This design was run with modified .lib files in place of the original ASAP7 PDK's. Gate delays, capacitances and power were changed (see the excerpt below), so these are not the results of the original ASAP7. The PDK's .lef, .gds and wire RC files are unchanged.

### src/rtl/pcf8575_target_emu_if.sv
// I2C bus-side signals of the PCF8575 target emulator.
// The master drives SCL/SDA levels as seen on the wire; the target returns its pull-down enable.
interface pcf8575_target_emu_if;
    logic scl_i;
    logic sda_i;
    logic sda_oe;

    modport master (
        output scl_i,
        output sda_i,
        input  sda_oe
    );

    modport slave (
        input  scl_i,
        input  sda_i,
        output sda_oe
    );
endinterface

### src/rtl/pcf8575_target_emu.sv
// PCF8575 16-bit I/O expander target.
// Decodes {4'b0100, ADDR_PINS}, latches written bytes to port_out (low byte first),
// returns synchronized input pins on reads and flags any input change on int_o.
module pcf8575_target_emu #(
    parameter logic [2:0]  ADDR_PINS   = 3'b000,
    parameter logic [15:0] PORT_RESET  = 16'hFFFF,
    parameter int unsigned SYNC_STAGES = 2
) (
    input  logic                       clk,
    input  logic                       rst,
    pcf8575_target_emu_if.slave        bus,
    input  logic [15:0]                p_in,
    output logic [15:0]                port_out,
    output logic                       int_o
);

    typedef enum logic [2:0] {
        StIdle, StAddr, StAddrAck, StWrByte, StWrAck, StRdByte, StRdAck, StWait
    } state_e;

    localparam logic [6:0] DevAddr = {4'b0100, ADDR_PINS};

    logic [SYNC_STAGES-1:0]       scl_sync, sda_sync;
    logic [SYNC_STAGES-1:0][15:0] p_sync;
    logic                         scl_prev, sda_prev;
    logic                         scl_s, sda_s;
    logic [15:0]                  p_s;
    logic                         scl_rise, scl_fall, start_det, stop_det;

    state_e      state_q, state_d;
    logic [3:0]  bit_cnt_q, bit_cnt_d;
    logic [7:0]  rx_q, rx_d;
    logic [15:0] shift_q, shift_d;
    logic [15:0] snap_q, snap_d;
    logic [15:0] port_q, port_d;
    logic        byte_hi_q, byte_hi_d;
    logic        mack_q, mack_d;
    logic        sda_oe_q, sda_oe_d;
    logic        int_q, int_d;

    logic [7:0]  rd_byte;
    logic [2:0]  nxt_idx;

    assign scl_s = scl_sync[SYNC_STAGES-1];
    assign sda_s = sda_sync[SYNC_STAGES-1];
    assign p_s   = p_sync[SYNC_STAGES-1];

    assign scl_rise  = scl_s & ~scl_prev;
    assign scl_fall  = ~scl_s & scl_prev;
    assign start_det = scl_s & scl_prev & sda_prev & ~sda_s;
    assign stop_det  = scl_s & scl_prev & ~sda_prev & sda_s;

    // Byte currently being shifted out and the index of its next bit (MSB first)
    assign rd_byte = byte_hi_q ? shift_q[15:8] : shift_q[7:0];
    assign nxt_idx = 3'd6 - bit_cnt_q[2:0];

    assign bus.sda_oe = sda_oe_q;
    assign port_out   = port_q;
    assign int_o      = int_q;

    // Input synchronizers and one-cycle history for edge detection; idle bus reads high
    always_ff @(posedge clk or posedge rst) begin
        if (rst) begin
            scl_sync <= '1;
            sda_sync <= '1;
            p_sync   <= '1;
            scl_prev <= 1'b1;
            sda_prev <= 1'b1;
        end else begin
            scl_sync <= {scl_sync[SYNC_STAGES-2:0], bus.scl_i};
            sda_sync <= {sda_sync[SYNC_STAGES-2:0], bus.sda_i};
            p_sync   <= {p_sync[SYNC_STAGES-2:0], p_in};
            scl_prev <= scl_s;
            sda_prev <= sda_s;
        end
    end

    // Protocol state register
    always_ff @(posedge clk or posedge rst) begin
        if (rst) begin
            state_q   <= StIdle;
            bit_cnt_q <= 4'd0;
            rx_q      <= 8'h00;
            shift_q   <= 16'h0000;
            snap_q    <= 16'hFFFF;
            port_q    <= PORT_RESET;
            byte_hi_q <= 1'b0;
            mack_q    <= 1'b0;
            sda_oe_q  <= 1'b0;
            int_q     <= 1'b0;
        end else begin
            state_q   <= state_d;
            bit_cnt_q <= bit_cnt_d;
            rx_q      <= rx_d;
            shift_q   <= shift_d;
            snap_q    <= snap_d;
            port_q    <= port_d;
            byte_hi_q <= byte_hi_d;
            mack_q    <= mack_d;
            sda_oe_q  <= sda_oe_d;
            int_q     <= int_d;
        end
    end

    // Next-state logic; sda_oe only moves on SCL falls (or on START/STOP, releasing)
    always_comb begin
        state_d   = state_q;
        bit_cnt_d = bit_cnt_q;
        rx_d      = rx_q;
        shift_d   = shift_q;
        snap_d    = snap_q;
        port_d    = port_q;
        byte_hi_d = byte_hi_q;
        mack_d    = mack_q;
        sda_oe_d  = sda_oe_q;
        int_d     = (p_s != snap_q);

        if (start_det) begin
            state_d   = StAddr;
            bit_cnt_d = 4'd0;
            sda_oe_d  = 1'b0;
        end else if (stop_det) begin
            state_d   = StIdle;
            bit_cnt_d = 4'd0;
            sda_oe_d  = 1'b0;
        end else begin
            case (state_q)
                StAddr, StWrByte: begin
                    if (scl_rise && bit_cnt_q < 4'd8) begin
                        rx_d      = {rx_q[6:0], sda_s};
                        bit_cnt_d = bit_cnt_q + 4'd1;
                    end else if (scl_fall && bit_cnt_q == 4'd8) begin
                        bit_cnt_d = 4'd0;
                        if (state_q == StWrByte) begin
                            state_d  = StWrAck;
                            sda_oe_d = 1'b1;
                        end else if (rx_q[7:1] == DevAddr) begin
                            state_d  = StAddrAck;
                            sda_oe_d = 1'b1;
                        end else begin
                            state_d = StWait;
                        end
                    end
                end
                StAddrAck: begin
                    if (scl_fall) begin
                        bit_cnt_d = 4'd0;
                        byte_hi_d = 1'b0;
                        if (rx_q[0]) begin
                            state_d  = StRdByte;
                            shift_d  = p_s;
                            snap_d   = p_s;
                            sda_oe_d = ~p_s[7];
                        end else begin
                            state_d  = StWrByte;
                            sda_oe_d = 1'b0;
                        end
                    end
                end
                StWrAck: begin
                    if (scl_rise) begin
                        if (byte_hi_q) begin
                            port_d[15:8] = rx_q;
                        end else begin
                            port_d[7:0] = rx_q;
                        end
                        byte_hi_d = ~byte_hi_q;
                        snap_d    = p_s;
                    end else if (scl_fall) begin
                        state_d   = StWrByte;
                        bit_cnt_d = 4'd0;
                        sda_oe_d  = 1'b0;
                    end
                end
                StRdByte: begin
                    if (scl_fall) begin
                        if (bit_cnt_q == 4'd7) begin
                            state_d   = StRdAck;
                            bit_cnt_d = 4'd0;
                            sda_oe_d  = 1'b0;
                        end else begin
                            bit_cnt_d = bit_cnt_q + 4'd1;
                            sda_oe_d  = ~rd_byte[nxt_idx];
                        end
                    end
                end
                StRdAck: begin
                    if (scl_rise) begin
                        mack_d = ~sda_s;
                    end else if (scl_fall) begin
                        bit_cnt_d = 4'd0;
                        if (mack_q) begin
                            state_d = StRdByte;
                            if (byte_hi_q) begin
                                // Both bytes sent: take a fresh snapshot of the pins
                                shift_d   = p_s;
                                snap_d    = p_s;
                                byte_hi_d = 1'b0;
                                sda_oe_d  = ~p_s[7];
                            end else begin
                                byte_hi_d = 1'b1;
                                sda_oe_d  = ~shift_q[15];
                            end
                        end else begin
                            state_d  = StWait;
                            sda_oe_d = 1'b0;
                        end
                    end
                end
                default: ;
            endcase
        end
    end

endmodule

### src/flat_wrapper.sv
// flat-port wrapper written by rule: the top's interface ports become plain ports
module pcf8575_target_emu_flat 
#(
    parameter logic [2:0]  ADDR_PINS   = 3'b000,
    parameter logic [15:0] PORT_RESET  = 16'hFFFF,
    parameter int unsigned SYNC_STAGES = 2
)
  (clk, rst, p_in, port_out, int_o, bus_scl_i, bus_sda_i, bus_sda_oe);
  pcf8575_target_emu_if bus_i ();
  input  logic clk;
  input  logic rst;
  input  logic [15:0] p_in;
  output logic [15:0] port_out;
  output logic int_o;
  input wire logic [$bits(bus_i.scl_i)-1:0] bus_scl_i;
  input wire logic [$bits(bus_i.sda_i)-1:0] bus_sda_i;
  output wire logic [$bits(bus_i.sda_oe)-1:0] bus_sda_oe;
  assign bus_i.scl_i = bus_scl_i;
  assign bus_i.sda_i = bus_sda_i;
  assign bus_sda_oe = bus_i.sda_oe;
  pcf8575_target_emu #(.ADDR_PINS(ADDR_PINS), .PORT_RESET(PORT_RESET), .SYNC_STAGES(SYNC_STAGES)) u_core (.clk(clk), .rst(rst), .bus(bus_i), .p_in(p_in), .port_out(port_out), .int_o(int_o));
endmodule
### config.mk
export PLATFORM = asap7
export DESIGN_NAME = pcf8575_target_emu_flat
export DESIGN_NICKNAME = d
export VERILOG_FILES = /design/src/rtl/pcf8575_target_emu_if.sv /design/src/rtl/pcf8575_target_emu.sv /design/src/flat_wrapper.sv
export SDC_FILE = /design/constraint.sdc
export NUM_CORES = 1
export LEC_CHECK = 0
export BC_NLDM_LIB_FILES = /design/modified/asap7sc7p5t_AO_RVT_FF_nldm_211120.lib /design/modified/asap7sc7p5t_INVBUF_RVT_FF_nldm_220122.lib /design/modified/asap7sc7p5t_OA_RVT_FF_nldm_211120.lib /design/modified/asap7sc7p5t_SIMPLE_RVT_FF_nldm_211120.lib /design/modified/asap7sc7p5t_SEQ_RVT_FF_nldm_220123.lib
export BUFFER_PORTS_ARGS = -buffer_cell BUFx2_ASAP7_75t_R
export CAP_MARGIN = 20
export CORE_MARGIN = 3
export CORE_UTILIZATION = 40
export CORNER = BC
export DETAILED_ROUTE_END_ITERATION = 7
export MAX_ROUTING_LAYER = M5
export PLACE_DENSITY_LB_ADDON = 0.2
export SLEW_MARGIN = 15
export SYNTH_ARGS = -nofsm -noshare
export SYNTH_HDL_FRONTEND = slang
export SYNTH_SLANG_ARGS = --single-unit
### constraint.sdc
# times in ps, capacitances in fF
create_clock -name clk -period 997 [get_ports clk]
set_input_delay 149.55 -clock clk [delete_from_list [all_inputs] [get_ports clk]]
set_output_delay 149.55 -clock clk [all_outputs]
set_load 1 [all_outputs]
### asap7_excerpts/config.mk
# Excerpt of asap7/config.mk
# The design's config.mk overrides what is set with ?=.
export DONT_USE_CELLS          = *x1p*_ASAP7* *xp*_ASAP7*
export DONT_USE_CELLS          += SDF* ICG*
export IO_PLACER_H             ?= M4
export IO_PLACER_V             ?= M5
export PLACE_DENSITY ?= 0.60
export MIN_ROUTING_LAYER       ?= M2
export MIN_CLK_ROUTING_LAYER   ?= M4
export MAX_ROUTING_LAYER       ?= M7
### asap7_excerpts/tech.lef
# Excerpt of asap7/lef/asap7_tech_1x_201209.lef
LAYER M1
  TYPE ROUTING ;
  DIRECTION VERTICAL ;
  PITCH 0.036 ;
  WIDTH 0.018 ;
END M1
LAYER M2
  TYPE ROUTING ;
  DIRECTION HORIZONTAL ;
  WIDTH 0.018 ;
  PITCH 0.045 0.036 ;
END M2
LAYER M3
  TYPE ROUTING ;
  DIRECTION VERTICAL ;
  PITCH 0.036 ;
  WIDTH 0.018 ;
END M3
LAYER M4
  TYPE ROUTING ;
  DIRECTION HORIZONTAL ;
  PITCH 0.048 ;
  WIDTH 0.024 ;
END M4
LAYER M5
  TYPE ROUTING ;
  DIRECTION VERTICAL ;
  PITCH 0.048 ;
  WIDTH 0.024 ;
END M5
LAYER M6
  TYPE ROUTING ;
  DIRECTION HORIZONTAL ;
  PITCH 0.064 ;
  WIDTH 0.032 ;
END M6
LAYER M7
  TYPE ROUTING ;
  DIRECTION VERTICAL ;
  PITCH 0.064 ;
  WIDTH 0.032 ;
  TYPE ROUTING ;
  DIRECTION VERTICAL ;
END M7
# Excerpt of asap7/lef/asap7sc7p5t_28_R_1x_220121a.lef
SITE asap7sc7p5t
  CLASS CORE ;
  SIZE 0.054 BY 0.270 ;
END asap7sc7p5t
### asap7_excerpts/setRC.tcl
# Excerpt of asap7/setRC.tcl
# kohm/um and fF/um, for estimates until the routed wires are extracted.
set_layer_rc -layer M2 -resistance 4.62311E-02 -capacitance 1.84542E-01
set_layer_rc -layer M3 -resistance 3.63251E-02 -capacitance 1.53955E-01
set_layer_rc -layer M4 -resistance 2.03083E-02 -capacitance 1.89434E-01
set_layer_rc -layer M5 -resistance 1.93005E-02 -capacitance 1.71593E-01
set_layer_rc -layer M6 -resistance 1.18619E-02 -capacitance 1.76146E-01
set_layer_rc -layer M7 -resistance 1.25311E-02 -capacitance 1.47030E-01
set_wire_rc -signal -resistance 3.23151E-02 -capacitance 1.73323E-01
set_wire_rc -clock -resistance 5.13971E-02 -capacitance 1.44549E-01
### asap7_excerpts/modified/cells.lib
/* modified .lib: these are not the original PDK's values */
/* An excerpt, not the whole library; the values are the modified ones that the flow read. Cells:
   for some kinds of gate, the type with the most total area after synthesis (run 1). Some cells of
   the worst setup path after synthesis (run 1) are included. Delay tables are given for some arcs
   of that path, cut to the rows and columns near its slews and loads. Of an arc's conditions, only
   those that set its delay on the path are kept. The other tables are samples, cut to their first
   index points. All files have the units and conditions of the first. Other cells, attributes and
   tables are omitted. */
/* /design/modified/asap7sc7p5t_AO_RVT_FF_nldm_211120.lib (modified) */
library (asap7sc7p5t_AO_RVT_FF_nldm_211120) {
  delay_model : table_lookup;
  capacitive_load_unit (1,ff);
  leakage_power_unit : "1pW";
  time_unit : "1ps";
  voltage_unit : "1V";
  input_threshold_pct_fall : 50;
  input_threshold_pct_rise : 50;
  nom_voltage : 0.77;
  output_threshold_pct_fall : 50;
  output_threshold_pct_rise : 50;
  slew_lower_threshold_pct_fall : 10;
  slew_lower_threshold_pct_rise : 10;
  slew_upper_threshold_pct_fall : 90;
  slew_upper_threshold_pct_rise : 90;
  lu_table_template (delay_template_7x7_x1) {
    variable_1 : input_net_transition;
    variable_2 : total_output_net_capacitance;
  }
  power_lut_template (power_template_7x7_x1) {
    variable_1 : input_transition_time;
    variable_2 : total_output_net_capacitance;
  }
  cell (AOI21x1_ASAP7_75t_R) {
    area : 0.11664;
    leakage_power () {
      value : 68.6737;
    }
    pin (Y) {
      direction : output;
      function : "(!A1 * !B) + (!A2 * !B)";
      timing () {
        related_pin : "A1";
        timing_sense : negative_unate;
        timing_type : combinational;
        cell_rise (delay_template_7x7_x1) {
          index_1 ("5, 10, 20");
          index_2 ("0.36, 0.72");
          values ( \
            "5.96814, 7.00437", \
            "6.90835, 8.06032", \
            "8.19471, 9.52115" \
          );
        }
      }
      internal_power () {
        related_pin : "B";
        when : "(!A1 * !A2)";
        rise_power (power_template_7x7_x1) {
          index_1 ("5, 10");
          index_2 ("0.36, 0.72, 1.44");
          values ( \
            "0.315056, 0.319695, 0.324515", \
            "0.309754, 0.312327, 0.316867" \
          );
        }
      }
    }
    pin (A1) {
      direction : input;
      capacitance : 1.06622;
    }
    pin (A2) {
      direction : input;
      capacitance : 0.937202;
    }
    pin (B) {
      direction : input;
      capacitance : 1.06779;
    }
  }
}
/* /design/modified/asap7sc7p5t_INVBUF_RVT_FF_nldm_220122.lib (modified) */
library (asap7sc7p5t_INVBUF_RVT_FF_nldm_211120) {
  lu_table_template (delay_template_7x7_x1) {
    variable_1 : input_net_transition;
    variable_2 : total_output_net_capacitance;
  }
  cell (BUFx2_ASAP7_75t_R) {
    area : 0.0729;
    leakage_power () {
      value : 98.2858;
    }
    pin (Y) {
      direction : output;
      function : "A";
    }
    pin (A) {
      direction : input;
      capacitance : 0.732843;
    }
  }
  cell (BUFx6f_ASAP7_75t_R) {
    area : 0.1458;
    pin (Y) {
      direction : output;
      function : "A";
      timing () {
        related_pin : "A";
        timing_sense : positive_unate;
        timing_type : combinational;
        cell_fall (delay_template_7x7_x1) {
          index_1 ("40, 80");
          index_2 ("5.76, 11.52, 23.04");
          values ( \
            "34.1109, 38.3933, 45.8738", \
            "43.6893, 48.2948, 56.037" \
          );
        }
      }
    }
    pin (A) {
      direction : input;
      capacitance : 1.69311;
    }
  }
  cell (INVx1_ASAP7_75t_R) {
    area : 0.04374;
    leakage_power () {
      value : 40.7702;
    }
    pin (Y) {
      direction : output;
      function : "!A";
      timing () {
        related_pin : "A";
        timing_sense : negative_unate;
        timing_type : combinational;
        cell_rise (delay_template_7x7_x1) {
          index_1 ("5, 10");
          index_2 ("0.72, 1.44, 2.88");
          values ( \
            "7.87653, 10.8715, 16.7361", \
            "10.118, 13.4218, 19.2599" \
          );
        }
      }
    }
    pin (A) {
      direction : input;
      capacitance : 0.888831;
    }
  }
}
/* /design/modified/asap7sc7p5t_OA_RVT_FF_nldm_211120.lib (modified) */
library (asap7sc7p5t_OA_RVT_FF_nldm_211120) {
  lu_table_template (delay_template_7x7_x1) {
    variable_1 : input_net_transition;
    variable_2 : total_output_net_capacitance;
  }
  cell (OA21x2_ASAP7_75t_R) {
    area : 0.10206;
    leakage_power () {
      value : 163.382;
    }
    pin (Y) {
      direction : output;
      function : "(A1 * B) + (A2 * B)";
      timing () {
        related_pin : "A1";
        timing_sense : positive_unate;
        timing_type : combinational;
        cell_fall (delay_template_7x7_x1) {
          index_1 ("5, 10, 20");
          index_2 ("1.44, 2.88");
          values ( \
            "27.352, 31.3538", \
            "29.0695, 33.0631", \
            "32.6101, 36.5913" \
          );
        }
      }
      timing () {
        related_pin : "A2";
        timing_sense : positive_unate;
        timing_type : combinational;
        cell_fall (delay_template_7x7_x1) {
          index_1 ("5, 10, 20");
          index_2 ("1.44, 2.88");
          values ( \
            "27.1942, 31.195", \
            "29.4435, 33.3623", \
            "34.2734, 38.2111" \
          );
        }
      }
    }
    pin (A1) {
      direction : input;
      capacitance : 0.587439;
    }
    pin (A2) {
      direction : input;
      capacitance : 0.616065;
    }
    pin (B) {
      direction : input;
      capacitance : 0.604505;
    }
  }
  cell (OA31x2_ASAP7_75t_R) {
    area : 0.2187;
    pin (Y) {
      direction : output;
      function : "(A1 * B1) + (A2 * B1) + (A3 * B1)";
      timing () {
        related_pin : "B1";
        timing_sense : positive_unate;
        timing_type : combinational;
        when : "(A1 * A2 * !A3)";
        cell_fall (delay_template_7x7_x1) {
          index_1 ("10, 20, 40");
          index_2 ("1.44, 2.88, 5.76");
          values ( \
            "33.2979, 37.6304, 44.6208", \
            "38.6775, 42.983, 49.9757", \
            "48.7732, 53.2025, 60.2365" \
          );
        }
      }
    }
    pin (A1) {
      direction : input;
      capacitance : 0.928016;
    }
    pin (A2) {
      direction : input;
      capacitance : 0.932108;
    }
    pin (A3) {
      direction : input;
      capacitance : 1.10076;
    }
    pin (B1) {
      direction : input;
      capacitance : 0.528356;
    }
  }
}
/* /design/modified/asap7sc7p5t_SIMPLE_RVT_FF_nldm_211120.lib (modified) */
library (asap7sc7p5t_SIMPLE_RVT_FF_nldm_250407) {
  lu_table_template (delay_template_7x7) {
    variable_1 : input_net_transition;
    variable_2 : total_output_net_capacitance;
  }
  power_lut_template (power_template_7x7) {
    variable_1 : input_transition_time;
    variable_2 : total_output_net_capacitance;
  }
  cell (AND2x2_ASAP7_75t_R) {
    area : 0.08748;
    cell_leakage_power : 154.448;
    leakage_power () {
      value : 154.448;
    }
    pin (Y) {
      direction : output;
      function : "(A * B)";
      timing () {
        related_pin : "A";
        timing_sense : positive_unate;
        timing_type : combinational;
        cell_rise (delay_template_7x7) {
          index_1 ("5, 10, 20");
          index_2 ("1.44, 2.88, 5.76");
          values ( \
            "18.9111, 22.1493, 27.7351", \
            "20.1734, 23.4085, 28.9869", \
            "22.4261, 25.6784, 31.2733" \
          );
        }
      }
      internal_power () {
        related_pin : "B";
        rise_power (power_template_7x7) {
          index_1 ("5, 10");
          index_2 ("1.44, 2.88");
          values ( \
            "0.525501, 0.54305", \
            "0.517555, 0.532894" \
          );
        }
      }
    }
    pin (A) {
      direction : input;
      capacitance : 0.503319;
    }
    pin (B) {
      direction : input;
      capacitance : 0.51354;
    }
  }
  cell (NAND2x1_ASAP7_75t_R) {
    area : 0.08748;
    cell_leakage_power : 85.4367;
    leakage_power () {
      value : 85.4367;
    }
    pin (Y) {
      direction : output;
      function : "(!A) + (!B)";
      timing () {
        related_pin : "A";
        timing_sense : negative_unate;
        timing_type : combinational;
        cell_rise (delay_template_7x7) {
          index_1 ("5, 10");
          index_2 ("0.72, 1.44");
          values ( \
            "11.2447, 14.1479", \
            "13.6213, 16.5419" \
          );
        }
      }
    }
    pin (A) {
      direction : input;
      capacitance : 0.960292;
    }
    pin (B) {
      direction : input;
      capacitance : 0.961689;
    }
  }
  cell (NOR2x1_ASAP7_75t_R) {
    area : 0.08748;
    cell_leakage_power : 38.5332;
    leakage_power () {
      value : 38.5332;
    }
    pin (Y) {
      direction : output;
      function : "(!A * !B)";
      timing () {
        related_pin : "A";
        timing_sense : negative_unate;
        timing_type : combinational;
        cell_rise (delay_template_7x7) {
          index_1 ("5, 10, 20");
          index_2 ("0.72, 1.44");
          values ( \
            "6.6585, 8.51233", \
            "7.85451, 9.76751", \
            "9.39535, 11.6762" \
          );
        }
      }
    }
    pin (A) {
      direction : input;
      capacitance : 0.969602;
    }
    pin (B) {
      direction : input;
      capacitance : 0.982729;
    }
  }
  cell (OR3x1_ASAP7_75t_R) {
    area : 0.08748;
    cell_leakage_power : 88.0961;
    leakage_power () {
      value : 88.0961;
    }
    pin (Y) {
      direction : output;
      function : "(A) + (B) + (C)";
      timing () {
        related_pin : "A";
        timing_sense : positive_unate;
        timing_type : combinational;
        cell_rise (delay_template_7x7) {
          index_1 ("5, 10, 20");
          index_2 ("0.72, 1.44");
          values ( \
            "8.58756, 10.3768", \
            "9.79729, 11.5888", \
            "11.4497, 13.267" \
          );
        }
      }
    }
    pin (A) {
      direction : input;
      capacitance : 0.568715;
    }
    pin (B) {
      direction : input;
      capacitance : 0.533473;
    }
    pin (C) {
      direction : input;
      capacitance : 0.562253;
    }
  }
  cell (TIEHIx1_ASAP7_75t_R) {
    area : 0.04374;
    cell_leakage_power : 0.882143;
    leakage_power () {
      value : 0.882143;
    }
    pin (H) {
      direction : output;
      function : "1";
    }
  }
  cell (XOR2x2_ASAP7_75t_R) {
    area : 0.16038;
    cell_leakage_power : 250.775;
    leakage_power () {
      value : 250.775;
    }
    pin (Y) {
      direction : output;
      function : "(A * !B) + (!A * B)";
      timing () {
        related_pin : "A";
        timing_sense : non_unate;
        timing_type : combinational;
        cell_rise (delay_template_7x7) {
          index_1 ("5, 10, 20");
          index_2 ("1.44, 2.88, 5.76");
          values ( \
            "21.1238, 23.4879, 27.5124", \
            "22.4656, 24.8335, 28.8571", \
            "24.7992, 27.1691, 31.1953" \
          );
        }
      }
    }
    pin (A) {
      direction : input;
      capacitance : 0.846452;
    }
    pin (B) {
      direction : input;
      capacitance : 0.919479;
    }
  }
}
/* /design/modified/asap7sc7p5t_SEQ_RVT_FF_nldm_220123.lib (modified) */
library (asap7sc7p5t_SEQ_RVT_FF_nldm_220123) {
  lu_table_template (delay_template_7x7) {
    variable_1 : input_net_transition;
    variable_2 : total_output_net_capacitance;
  }
  power_lut_template (passive_power_template_7x1) {
    variable_1 : input_transition_time;
  }
  cell (DFFASRHQNx1_ASAP7_75t_R) {
    area : 0.37908;
    leakage_power () {
      value : 291.727;
    }
    pin (QN) {
      direction : output;
      function : "IQN";
      timing () {
        related_pin : "CLK";
        timing_sense : non_unate;
        timing_type : rising_edge;
        cell_fall (delay_template_7x7) {
          index_1 ("5, 10");
          index_2 ("2.88, 5.76, 11.52, 23.04");
          values ( \
            "74.343, 89.6599, 114.362, 158.457", \
            "76.7883, 92.1006, 116.802, 160.859" \
          );
        }
      }
    }
    pin (CLK) {
      direction : input;
      capacitance : 0.533341;
      internal_power () {
        when : "(!D * !RESETN * !SETN * !QN)";
        rise_power (passive_power_template_7x1) {
          index_1 ("5, 10, 20");
          values ( \
            "0.264255, 0.260431, 0.256728" \
          );
        }
      }
    }
    pin (D) {
      direction : input;
      capacitance : 0.660835;
    }
    pin (RESETN) {
      direction : input;
      capacitance : 0.851084;
    }
    pin (SETN) {
      direction : input;
      capacitance : 1.23433;
    }
    ff (IQN,IQNN) {
      clear : "!SETN";
      clocked_on : "CLK";
      next_state : "!D";
      preset : "!RESETN";
    }
  }
}
The following results are with the modified .lib, not the original.
Cells and area after synthesis (run 1), for the excerpt's cell types
cells by type
  library cell                   count  area of all instances (um^2)
  DFFASRHQNx1                    105    39.803
  AOI21x1                        37     4.316
  AND2x2                         43     3.762
  OA21x2                         36     3.674
  NAND2x1                        40     3.499
  XOR2x2                         16     2.566
  INVx1                          53     2.318
  OR3x1                          12     1.050
  BUFx2                          8      0.583
  BUFx6f                         3      0.437
  OA31x2                         2      0.437
  NOR2x1                         4      0.350
  TIEHIx1                        1      0.044
  types not in the excerpt (23)  68     7.523
  total                          428    70.363

Worst setup path after synthesis (run 1), arc by arc
No wires, ideal clock.

launch
  path type = register to register
  launch clock arrival = 0.0 ps

arc by arc
  library cell  arc        edges         slew at the input (ps)  fanout  output load (fF)  arc delay (ps)
  DFFASRHQNx1   CLK to QN  rise to fall  0.0                     8       7.79              95.9
  BUFx6f        A to Y     fall to fall  79.1                    10      7.36              44.7
  OA21x2        A2 to Y    fall to fall  18.3                    1       0.59              31.1
  OA21x2        A1 to Y    fall to fall  10.3                    1       0.53              26.7
  OA22x2        B1 to Y    fall to fall  10.3                    1       0.52              29.8
  OA31x2        B1 to Y    fall to fall  11.1                    1       1.17              33.1
  OAI22x1       B2 to Y    fall to rise  14.5                    1       0.66              18.8

at the end point
  arrival time = 280.1 ps
  data required time = 969.9 ps
  setup slack = 689.8 ps

The following results are with the modified .lib, not the original.
==> metrics.yaml, run 1 <==
floorplanning:
  die_w_um: 19.3
  start_util_pct: 41.0
  std_cell_rows: 48
  dieArea_um2: 371
  ios: 38
  die_h_um: 19.3
  core_um2: 171
outcome:
  status: "complete, no violations"
synthesis:
  synthAdderAreaFrac_pct: 0
  ys_ff_latch: 105
  synth_area_per_cell_um2: 0.164
  yosys.area.top_type: "DFFASRHQNx1"
  synth_area_leaders: "DFFASRHQNx1 57%, AOI21x1 6.1%, AND2x2 5.3%"
  netlist_area_um2: 70.4
  synth_simple_gate_area_share_pct: 16.3
  synth_comb_area_leader: "compound AO/OA/AOI/OAI gates"
  synth-seq-area-share_pct: 56.6
  synthCells: 428
  ys_types: 36
  synth_compound_gate_area_share_pct: 17.4
  ys_warn_count: 1
  synth.top_cell.area_share_pct: 56.6
  synth_xor_area_share_pct: 3.87
  synth_ff_type: "DFFASRHQNx1"
  async_flop_share_pct: 100
clock_tree:
  cts_made_buffers: 9
  cts.sinks: 105
  cts_root_buf: "BUFx4"
  path_clk_slew_ps: 37
  holdBufCountCts: 0
  cts_tree: "built"
  cts_setup_buffers: 0
  cts_resized: 0
  insertion_delay_ps: 84
  cts_buffer_depth: 2
  cts-htree-levels: 3
global_route:
  grt_max_degree: 81
  grt_pass1_wl_mm: 1.89
  grt_pass1_vias: 3682
  grt_usage_pct: 5.09
  gr-total-overflow: 0
place:
  placed_area_um2: 79.0
  portBuffers: 37
  detailedPlace.worstSlack_ps: 610
  place_congestion: 0.575
  dp_hpwl_um: 872
timing:
  slew_violations: 0
  clock_skew_ps: 8.40
  tns_ps: 0
  finalHoldViolCount: 0
  max_slew_margin_pct: 29.1
  finalCritPeriodShare_pct: 40.4
  clock.fmax_mhz: 2480
  period_minus_slack_ps: 403
  post-route-worst-setup-slack_ps: 594
  setup_viol: 0
  max_slew.worst_pin.slew_ps: 227
  rsz0062_at_grt: "false"
route:
  routed_wl_mm: 1.15
  wl_per_cell_um: 1.73
  ant_nets: 0
  dr.first_iter.drc_count: 124
  viasPerCell: 6.07
  first_pass_iters: 4
  vias: 4037
  drcViolationCount: 0
worst_setup_path:
  critPathLaunchType: "flop"
  max_stage_delay_ps: 118
  reg2reg_slack_ps: 594
  r2r_start: "u_core.state_q[2]"
  worstPathArrival_ps: 464
  cp_cell_sequence: "INVx1 -> OA211x2 -> OR3x1 -> NAND2x1 -> OA21x2"
  crit_slowest_cell: "DFFASRHQNx1"
  r2r_cells: 5
  cp_max_fo: 14
  rr_endpoint: "u_core.shift_q[7]"
  worstSetupPathType: "flop to flop"
  crit_required_ps: 1057
  end_kind: "flop"
power:
  cellLeakagePower_uw: 0.0504
  p_per_area_nw_per_um2: 6920
  ir_drop_uv: 1610
  power_uw: 560
layout:
  stdcell_area_um2: 80.9
  syn2layout_area_growth_pct: 15.0
  final_cell_mix: "105 x DFFASRHQNx1, 105 x TIEHIx1, 52 x INVx1"
  fin_nets: 584
  final_core_util_pct: 47.2
  layout-drive-gt1-share_pct: 29.5
  num_antenna_cells: 0
min_path:
  hp-start: "u_core.p_sync[12]"
  min_to: "u_core.p_s[12]"
  min_path_cells: 1
  min_path_type: "flop to flop"
run:
  drv_cap: 0
-- how the worst max path moves through the flow --
stage / start / endpoint / slack (ps) / cells after the start
after floorplan: rst / u_core.p_s[0] / 213 / 1
after global placement: u_core.state_q[2] / u_core.shift_q[7] / 616 / 5
after detailed placement: u_core.state_q[2] / u_core.shift_q[7] / 610 / 5
after CTS: u_core.state_q[2] / u_core.shift_q[7] / 598 / 5
after global routing: u_core.state_q[2] / u_core.shift_q[7] / 586 / 5
final: u_core.state_q[2] / u_core.shift_q[7] / 594 / 5
-- critical path: cells and delay by family (launching register included) --
family,cells,cell delay (ps)
AO/OA/AOI/OAI,2,112
flip-flops,1,118
AND/OR/NAND/NOR,2,74
buffers and inverters,1,74
-- metal layers --
layer	global-route usage, %	vias up	routed length (um)
M1	-	1565	-
M2	8.45	2275	447
M3	7.54	171	560
M4	1.96	26	122
M5	1.16	0	23
M6	-	0	0
M7	-	-	0
-- per-stage QoR --
step                      hold slack [ps]  cells
after floorplan                      52.9    532
after global placement               53.1    649
after detailed placement             53.3    649
after CTS                            46.7    665
after global routing                 48.8    665
final                                47.6    665
-- area by class of cell --
class | count | area [um2]
fillers | 891 | 90.6
flip-flops and latches | 105 | 39.8
multi-input cells | 249 | 26.5
tie cells | 105 | 4.59
repair buffers | 38 | 2.84
well taps | 96 | 2.80
inverters | 56 | 2.54
clock buffers | 13 | 1.60
clock inverters | 3 | 0.248
-- cell usage after synthesis (all sizes together), types with 5 or more instances --
master	instances
AO21	12
NAND2	40
BUF	17
AOI21	37
DFFASRHQN	105
OA21	36
XOR2	16
AND3	5
INV	56
OR4	6
AND2	45
OR3	12
-- power by group --
part / switching, uW / internal, uW / total [uW] / leakage, uW
registers: 53.2 / 174 / 227 / 0.0190
clock network: 58.1 / 52.8 / 111 / 0.00171
logic: 90.3 / 132 / 222 / 0.0297
total: 202 / 358 / 560 / 0.0504
-- cell families after synthesis --
| group | after synthesis |
|---|---|
| and+or+nand+nor | 124 |
| AOI/OAI and AO/OA | 108 |
| DFF | 105 |
| buffers and inverters | 73 |
| xor gates and xnor gates | 17 |
| other | 1 |
-- registers in the layout (all words and copies together) (netlist names) --
register	cells
u_core.p_s	16
u_core.p_sync	16
u_core.port_out	16
u_core.shift_q	16
u_core.snap_q	16
u_core.rx_q	8
u_core.bit_cnt_q	4
u_core.state_q	3
u_core.scl_sync	2
u_core.sda_sync	2
u_core.bus.sda_oe	1
u_core.byte_hi_q	1
u_core.int_o	1
u_core.mack_q	1
u_core.scl_prev	1
u_core.sda_prev	1
(Power assumes the default switching activity.)
==> run 2: changes to the inputs <==
==> constraint.sdc (replaced) <==
# times in ps, capacitances in fF
create_clock -name clk -period 410 [get_ports clk]
set_input_delay 61.5 -clock clk [delete_from_list [all_inputs] [get_ports clk]]
set_output_delay 61.5 -clock clk [all_outputs]
set_load 1 [all_outputs]
The following results are with the modified .lib, not the original.
==> metrics.yaml, run 2 (same netlist as run 1, synthesis figures left out) <==
clock_tree:
  cts_buffer_depth: 2  # unchanged
  insertion_delay_ps: 84  # about the same
  cts_resized: 0  # unchanged
  cts_tree: "built"  # unchanged
  cts_root_buf: "BUFx4"  # unchanged
  path_clk_slew_ps: 39  # was 37 ps
  cts_made_buffers: 9  # unchanged
  cts.sinks: 105  # unchanged
  cts_setup_buffers: 0  # unchanged
  holdBufCountCts: 37  # was 0
  cts-htree-levels: 3  # unchanged
global_route:
  grt_pass1_wl_mm: 2.01  # was 1.89 mm
  m3_usage_pct: 8.10  # was 7.54%
  grtUsagem2_pct: 8.80  # was 8.45%
  top_usage_layer: "M2"  # unchanged
  grt_pass1_vias: 3970  # was 3682
  grt_usage_pct: 5.39  # was 5.09%
  grt_max_degree: 37  # was 81
  gr-total-overflow: 0  # unchanged
  grtUsagem4_pct: 2.28  # was 1.96%
timing:
  slew_violations: 0  # unchanged
  max_slew.worst_pin.slew_ps: 160  # was 227 ps
  tns_ps: 0  # unchanged
  rsz0062_at_grt: "false"  # unchanged
  max_slew_margin_pct: 50.0  # was 29.1%
  period_minus_slack_ps: 348  # was 403 ps
  setup_viol: 0  # unchanged
  finalHoldViolCount: 0  # unchanged
  clock_skew_ps: 6.43  # was 8.40 ps
  clock.fmax_mhz: 2880  # was 2480 MHz
  post-route-worst-setup-slack_ps: 62.4  # was 594 ps
  finalCritPeriodShare_pct: 84.8  # was 40.4%
worst_setup_path:
  path_buf_inv: 0  # was 1
  worstPathArrival_ps: 414  # was 464 ps
  cp_cell_sequence: "OR3x1 -> OA211x2 -> OR3x1 -> NAND2x1 -> OA21x2"  # was INVx1 -> OA211x2 -> OR3x1 -> NAND2x1 -> OA21x2
  critPathLaunchType: "flop"  # unchanged
  path_delay_family: "flip-flops"  # unchanged
  end_kind: "flop"  # unchanged
  crit_slowest_cell: "DFFASRHQNx1"  # unchanged
  worstSetupPathType: "flop to flop"  # unchanged
  cp_common_cell: "OR3x1"
  crit_required_ps: 476  # was 1057 ps
  max_stage_delay_ps: 139  # was 118 ps
  cp_max_fo: 17  # was 14
layout:
  fin_cells: 714  # was 665
  syn2layout_area_growth_pct: 21.0  # was 15.0%
  final_cell_mix: "105 x DFFASRHQNx1, 105 x TIEHIx1, 81 x BUFx2"  # was 105 x DFFASRHQNx1, 105 x TIEHIx1, 52 x INVx1
  fin_nets: 633  # was 584
  num_antenna_cells: 0  # unchanged
  layout-drive-gt1-share_pct: 35.1  # was 29.5%
route:
  viasPerCell: 5.96  # was 6.07
  vias: 4253  # was 4037
  dr.first_iter.drc_count: 140  # was 124
  wl_per_cell_um: 1.71  # was 1.73 um
  drcViolationCount: 0  # unchanged
  ant_nets: 0  # unchanged
  first_pass_iters: 3  # was 4
  routed_wl_mm: 1.22  # was 1.15 mm
power:
  p_switching_uw: 509  # was 202 uW
  combPwrFrac_pct: 40.7  # was 39.6%
  pwr-share-clk_pct: 21.2  # was 19.8%
  cellLeakagePower_uw: 0.0534  # was 0.0504 uW
  power_frac_seq_pct: 38.1  # was 40.5%
  ir_drop_uv: 4410  # was 1610 uV
  power.internal_uw: 902  # was 358 uW
  p_per_area_nw_per_um2: 16600  # was 6920 nW/um2
  switching_share_pct: 36.1  # was 36.0%
floorplanning:
  ios: 38  # unchanged
  start_util_pct: 41.0  # unchanged
  die_w_um: 19.3  # unchanged
  core_um2: 171  # unchanged
  die_h_um: 19.3  # unchanged
  dieArea_um2: 371  # unchanged
  std_cell_rows: 48  # unchanged
run:
  drv_cap: 0  # unchanged
place:
  dp_hpwl_um: 908  # was 872 um
  place_inst: 654  # was 649
  detailedPlace.worstSlack_ps: 67.5  # was 610 ps
  portBuffers: 37  # unchanged
  place_congestion: 0.575  # about the same
outcome:
  status: "complete, no violations"  # unchanged
min_path:
  min_path_type: "primary input to flop"  # was flop to flop
[run 2: cell count changes in the layout (fill, tap and decap cells not counted)]
cell	previous run	this run
BUFx6f	3	4
BUFx2	38	81
INVx6	0	1
CKINVDCx6p67	0	1
INVx3	3	2
BUFx16f	1	2
BUFx3	0	3
[run 2: area by class of cell]
cell class	count	area [um2]
fill	872	86.3
sequential	105	39.8
multi-input combinational	249	26.5
timing repair buffer	87	6.60
tie	105	4.59
tap	96	2.80
inverter	56	2.55
clock buffer	12	1.71
clock inverter	4	0.627
[run 2: path summary, 6_finish.rpt]
kind                                           end               from  slack, ps  depth (start not counted)
max in group asynchronous         u_core.snap_q[2]                rst        244                          4
worst max-delay path             u_core.shift_q[7]   u_core.byte_hi_q         62                          5
worst min register to register      u_core.p_s[11]  u_core.p_sync[11]         49                          1
worst max register to register   u_core.shift_q[7]   u_core.byte_hi_q         62                          5
min in group asynchronous       u_core.shift_q[14]                rst         16                          3
worst min-delay path              u_core.p_sync[9]            p_in[9]          6                          3
[run 2: power groups by stage]
stage | combinational, uW | clock, uW | sequential, uW
detailed placement | 566 | 0 | 549
global route | 605 | 317 | 550
finish | 574 | 299 | 538
global placement | 561 | 0 | 548
CTS | 578 | 304 | 540
floorplan | 489 | 0 | 533
[run 2: through the flow]
step           total power (uW)  utilization [%]  hold WS [ps]  cell area, um2
2_1_floorplan              1020                -          45.6            74.9
3_3_place_gp               1110             46.4          53.0            79.6
3_5_place_dp               1110             46.4          53.5            79.6
4_1_cts                    1420             49.4          2.56            84.6
5_1_grt                    1470             49.7        -0.443            85.1
6_report                   1410             49.7          5.96            85.1
[run 2: metal layers]
layer	routed length [um]	part of all wire [%]
M5	26	2.1
M2	474	39
M6	0	0
M3	600	49
M7	0	0
M4	120	9.8
[run 2: worst min-delay path: cells and delay by family]
family | cells | cell delay (ps)
buffers and inverters | 3 | 55
==> run 3: changes to the inputs <==
--- a/config.mk
+++ b/config.mk
@@ -5,6 +5,7 @@
 export SDC_FILE = /design/constraint.sdc
 export NUM_CORES = 1
 export LEC_CHECK = 0
+export ABC_AREA = 1
 export BC_NLDM_LIB_FILES = /design/modified/asap7sc7p5t_AO_RVT_FF_nldm_211120.lib /design/modified/asap7sc7p5t_INVBUF_RVT_FF_nldm_220122.lib /design/modified/asap7sc7p5t_OA_RVT_FF_nldm_211120.lib /design/modified/asap7sc7p5t_SIMPLE_RVT_FF_nldm_211120.lib /design/modified/asap7sc7p5t_SEQ_RVT_FF_nldm_220123.lib
 export BUFFER_PORTS_ARGS = -buffer_cell BUFx2_ASAP7_75t_R
 export CAP_MARGIN = 20
==> constraint.sdc (replaced) <==
# times in ps, capacitances in fF
create_clock -name clk -period 302 [get_ports clk]
set_input_delay 45.3 -clock clk [delete_from_list [all_inputs] [get_ports clk]]
set_output_delay 45.3 -clock clk [all_outputs]
set_load 1 [all_outputs]
The following results are with the modified .lib, not the original.
==> metrics.yaml, run 3 <==
synthesis:
  async_flop_share_pct: 100  # unchanged
  synthAdderAreaFrac_pct: 0  # unchanged
  synth_ff_type: "DFFASRHQNx1"  # unchanged
  synth.top_cell.area_share_pct: 53.6  # was 56.6%
  yosys.area.top_type: "DFFASRHQNx1"  # unchanged
  ys_types: 35  # was 36
  ys_warn_count: 1  # unchanged
  synth_area_leaders: "DFFASRHQNx1 54%, NOR2x1 9.9%, AOI21x1 6.9%"  # was DFFASRHQNx1 57%, AOI21x1 6.1%, AND2x2 5.3%
  ys_top_cells_by_count: "105 x DFFASRHQNx1, 84 x NOR2x1, 81 x INVx1"  # was 105 x DFFASRHQNx1, 53 x INVx1, 43 x AND2x2
  ys_ff_latch: 105  # unchanged
  synth_xor_area_share_pct: 3.24  # was 3.87%
  synth_area_per_cell_um2: 0.154  # was 0.164 um2
  netlist_area_um2: 74.2  # was 70.4 um2
  synth_comb_area_leader: "simple AND/OR/NAND/NOR gates"  # was compound AO/OA/AOI/OAI gates
  synth-seq-area-share_pct: 53.6  # was 56.6%
  synth_simple_gate_area_share_pct: 20.5  # was 16.3%
  synth_compound_gate_area_share_pct: 14.4  # was 17.4%
  synthCells: 483  # was 428
  yosysMostFrequentCell: "DFFASRHQNx1"  # unchanged
clock_tree:
  insertion_delay_ps: 84  # about the same
  cts.sinks: 105  # unchanged
  cts_root_buf: "BUFx4"  # unchanged
  cts_buffer_depth: 2  # unchanged
  cts_tree: "built"  # unchanged
  path_clk_slew_ps: 38  # was 39 ps
  cts_made_buffers: 9  # unchanged
  cts-htree-levels: 3  # unchanged
floorplanning:
  std_cell_rows: 49  # was 48
  die_h_um: 19.6  # was 19.3 um
  die_w_um: 19.6  # was 19.3 um
  ios: 38  # unchanged
  core_um2: 179  # was 171 um2
  start_util_pct: 41.4  # was 41.0%
  dieArea_um2: 385  # was 371 um2
timing:
  setup_viol: 0  # unchanged
  hold_slack_ps: 10.3  # was 5.96 ps
  clock.fmax_mhz: 3310  # was 2880 MHz
  rsz0062_at_grt: "true"  # was false
  tns_ps: 0  # unchanged
  period_minus_slack_ps: 302  # was 348 ps
  max_slew.worst_pin.slew_ps: 118  # was 160 ps
  slew_violations: 0  # unchanged
  post-route-worst-setup-slack_ps: 0.220  # was 62.4 ps
  finalCritPeriodShare_pct: 99.9  # was 84.8%
  clock_skew_ps: 6.42  # was 6.43 ps
  finalHoldViolCount: 0  # unchanged
  max_slew_margin_pct: 63.1  # was 50.0%
global_route:
  gr-total-overflow: 0  # unchanged
  grt_usage_pct: 5.84  # was 5.39%
  grt_pass1_wl_mm: 2.28  # was 2.01 mm
  grt_max_degree: 29  # was 37
  grt_pass1_vias: 4557  # was 3970
worst_setup_path:
  path_delay_family: "buffers and inverters"  # was flip-flops
  worstPathArrival_ps: 364  # was 414 ps
  path_buf_inv: 3  # was 0
  rr_endpoint: "u_core.shift_q[3]"  # was u_core.shift_q[7]
  cp_cell_sequence: "INVx4 -> NOR2x2 -> BUFx3 -> AND3x1 -> OR5x2 -> BUFx2 -> AOI21x1"  # was OR3x1 -> OA211x2 -> OR3x1 -> NAND2x1 -> OA21x2
  reg2reg_slack_ps: 0.2  # was 62 ps
  cp_max_fo: 5  # was 17
  worstSetupPathType: "flop to flop"  # unchanged
  r2r_start: "u_core.state_q[0]"  # was u_core.byte_hi_q
  end_kind: "flop"  # unchanged
  crit_slowest_cell: "DFFASRHQNx1"  # unchanged
  max_stage_delay_ps: 95  # was 139 ps
  critPathLaunchType: "flop"  # unchanged
  crit_required_ps: 364  # was 476 ps
  r2r_cells: 7  # was 5
route:
  routed_wl_mm: 1.37  # was 1.22 mm
  ant_nets: 0  # unchanged
  wl_per_cell_um: 1.70  # was 1.71 um
  vias: 4759  # was 4253
  drcViolationCount: 0  # unchanged
  dr.first_iter.drc_count: 121  # was 140
  first_pass_iters: 2  # was 3
  viasPerCell: 5.88  # was 5.96
layout:
  final_cell_mix: "105 x DFFASRHQNx1, 105 x TIEHIx1, 94 x BUFx2"  # was 105 x DFFASRHQNx1, 105 x TIEHIx1, 81 x BUFx2
  fillCellCount: 936  # was 872
  num_antenna_cells: 0  # unchanged
  fin_nets: 726  # was 633
  layout-drive-gt1-share_pct: 28.4  # was 35.1%
  fin_cells: 809  # was 714
  syn2layout_area_growth_pct: 24.1  # was 21.0%
power:
  cellLeakagePower_uw: 0.0522  # was 0.0534 uW
  p_per_area_nw_per_um2: 20900  # was 16600 nW/um2
  ir_drop_uv: 5630  # was 4410 uV
place:
  dp_hpwl_um: 998  # was 908 um
  detailedPlace.worstSlack_ps: -1.05  # was 67.5 ps
  portBuffers: 37  # unchanged
  place_inst: 730  # was 654
  place_congestion: 0.591  # was 0.575
min_path:
  min_path_type: "primary input to flop"  # unchanged
  hp-start: "p_in[3]"  # was p_in[9]
  min_to: "u_core.p_sync[3]"  # was u_core.p_sync[9]
  min_path_cells: 4  # was 3
run:
  drv_cap: 0  # unchanged
outcome:
  status: "complete, no violations"  # unchanged
[run 3: changes by cell type after synthesis, moves of 12 or more]
cell / previous run / this run
NOR2x1: 4 / 84
AND2x2: 43 / 6
OA21x2: 36 / 1
INVx1: 53 / 81
AO21x1: 12 / 38
NAND2x1: 40 / 25
OR3x1: 12 / 0
[run 3: how the worst max path moves through the flow]
stage / to / cells after the start / start / slack, ps
after global routing: u_core.state_q[0] / 9 / u_core.scl_sync[1] / -9
after detailed placement: u_core.snap_q[14] / 8 / u_core.state_q[0] / -1
final: u_core.shift_q[3] / 7 / u_core.state_q[0] / 0.2
after floorplan: u_core.snap_q[15] / 10 / u_core.state_q[0] / -4
after CTS: u_core.shift_q[9] / 7 / u_core.scl_sync[1] / -0.2
after global placement: u_core.shift_q[0] / 7 / u_core.scl_sync[1] / 6
[run 3: final cells by class]
type                            instances  area [um2]  share of cell area, %
Sequential cell                       105        39.8                   43.2
Multi-Input combinational cell        275        28.7                   31.2
Timing Repair Buffer                  122        9.65                   10.5
Tie cell                              105        4.59                   4.98
Inverter                               88        4.11                   4.46
Tap cell                               98        2.86                   3.10
Clock buffer                           12        1.74                   1.88
Clock inverter                          4       0.642                  0.696
[run 3: where the power goes]
part	leakage [uW]	switching [uW]	internal (uW)
sequential	0.0184	110	486
combinational	0.0317	476	434
clock	0.00211	213	203
total	0.0522	799	1120
[run 3: kinds of logic (layout without fill, tap and decap cells)]
kind of cell | Yosys count | in the layout
and+or+nand+nor | 158 | 159
other | 1 | 105
buffers and inverters | 103 | 226
DFF | 105 | 105
AOI/OAI and AO/OA | 101 | 101
xor gates and xnor gates | 15 | 15
[run 3: repair_timing]
action                     4_1_cts  5_1_grt
hold endpoints to repair        40        0
pin swaps                        1        5
hold buffers                    56        0
setup endpoints to repair       25       37
resized for setup                1       11
setup buffers                    3        1
gates cloned                     1        2
[run 3: routing by layer]
layer	wire [um]	global-route usage [%]	vias to the layer above
M1	-	-	1844
M2	547	10.1	2684
M7	0	-	-
M3	679	8.79	197
M6	0	-	0
M4	112	1.87	34
M5	35	1.11	0
[run 3: metrics by stage]
| stage | cell area (um2) | total power (uW) | util (%) |
|---|---|---|---|
| 6_report | 92.1 | 1920 | 51.4 |
| 5_1_grt | 92.1 | 2000 | 51.4 |
| 4_1_cts | 91.5 | 1900 | 51.0 |
| 3_5_place_dp | 84.7 | 1460 | 47.2 |
| 3_3_place_gp | 84.7 | 1450 | 47.2 |
| 2_1_floorplan | 78.9 | 1380 | - |
[run 3: tightest hold or removal path, stage by stage]
cell and delay, ps:
BUFx2 16, BUFx2 20, BUFx2 20, BUFx2 20
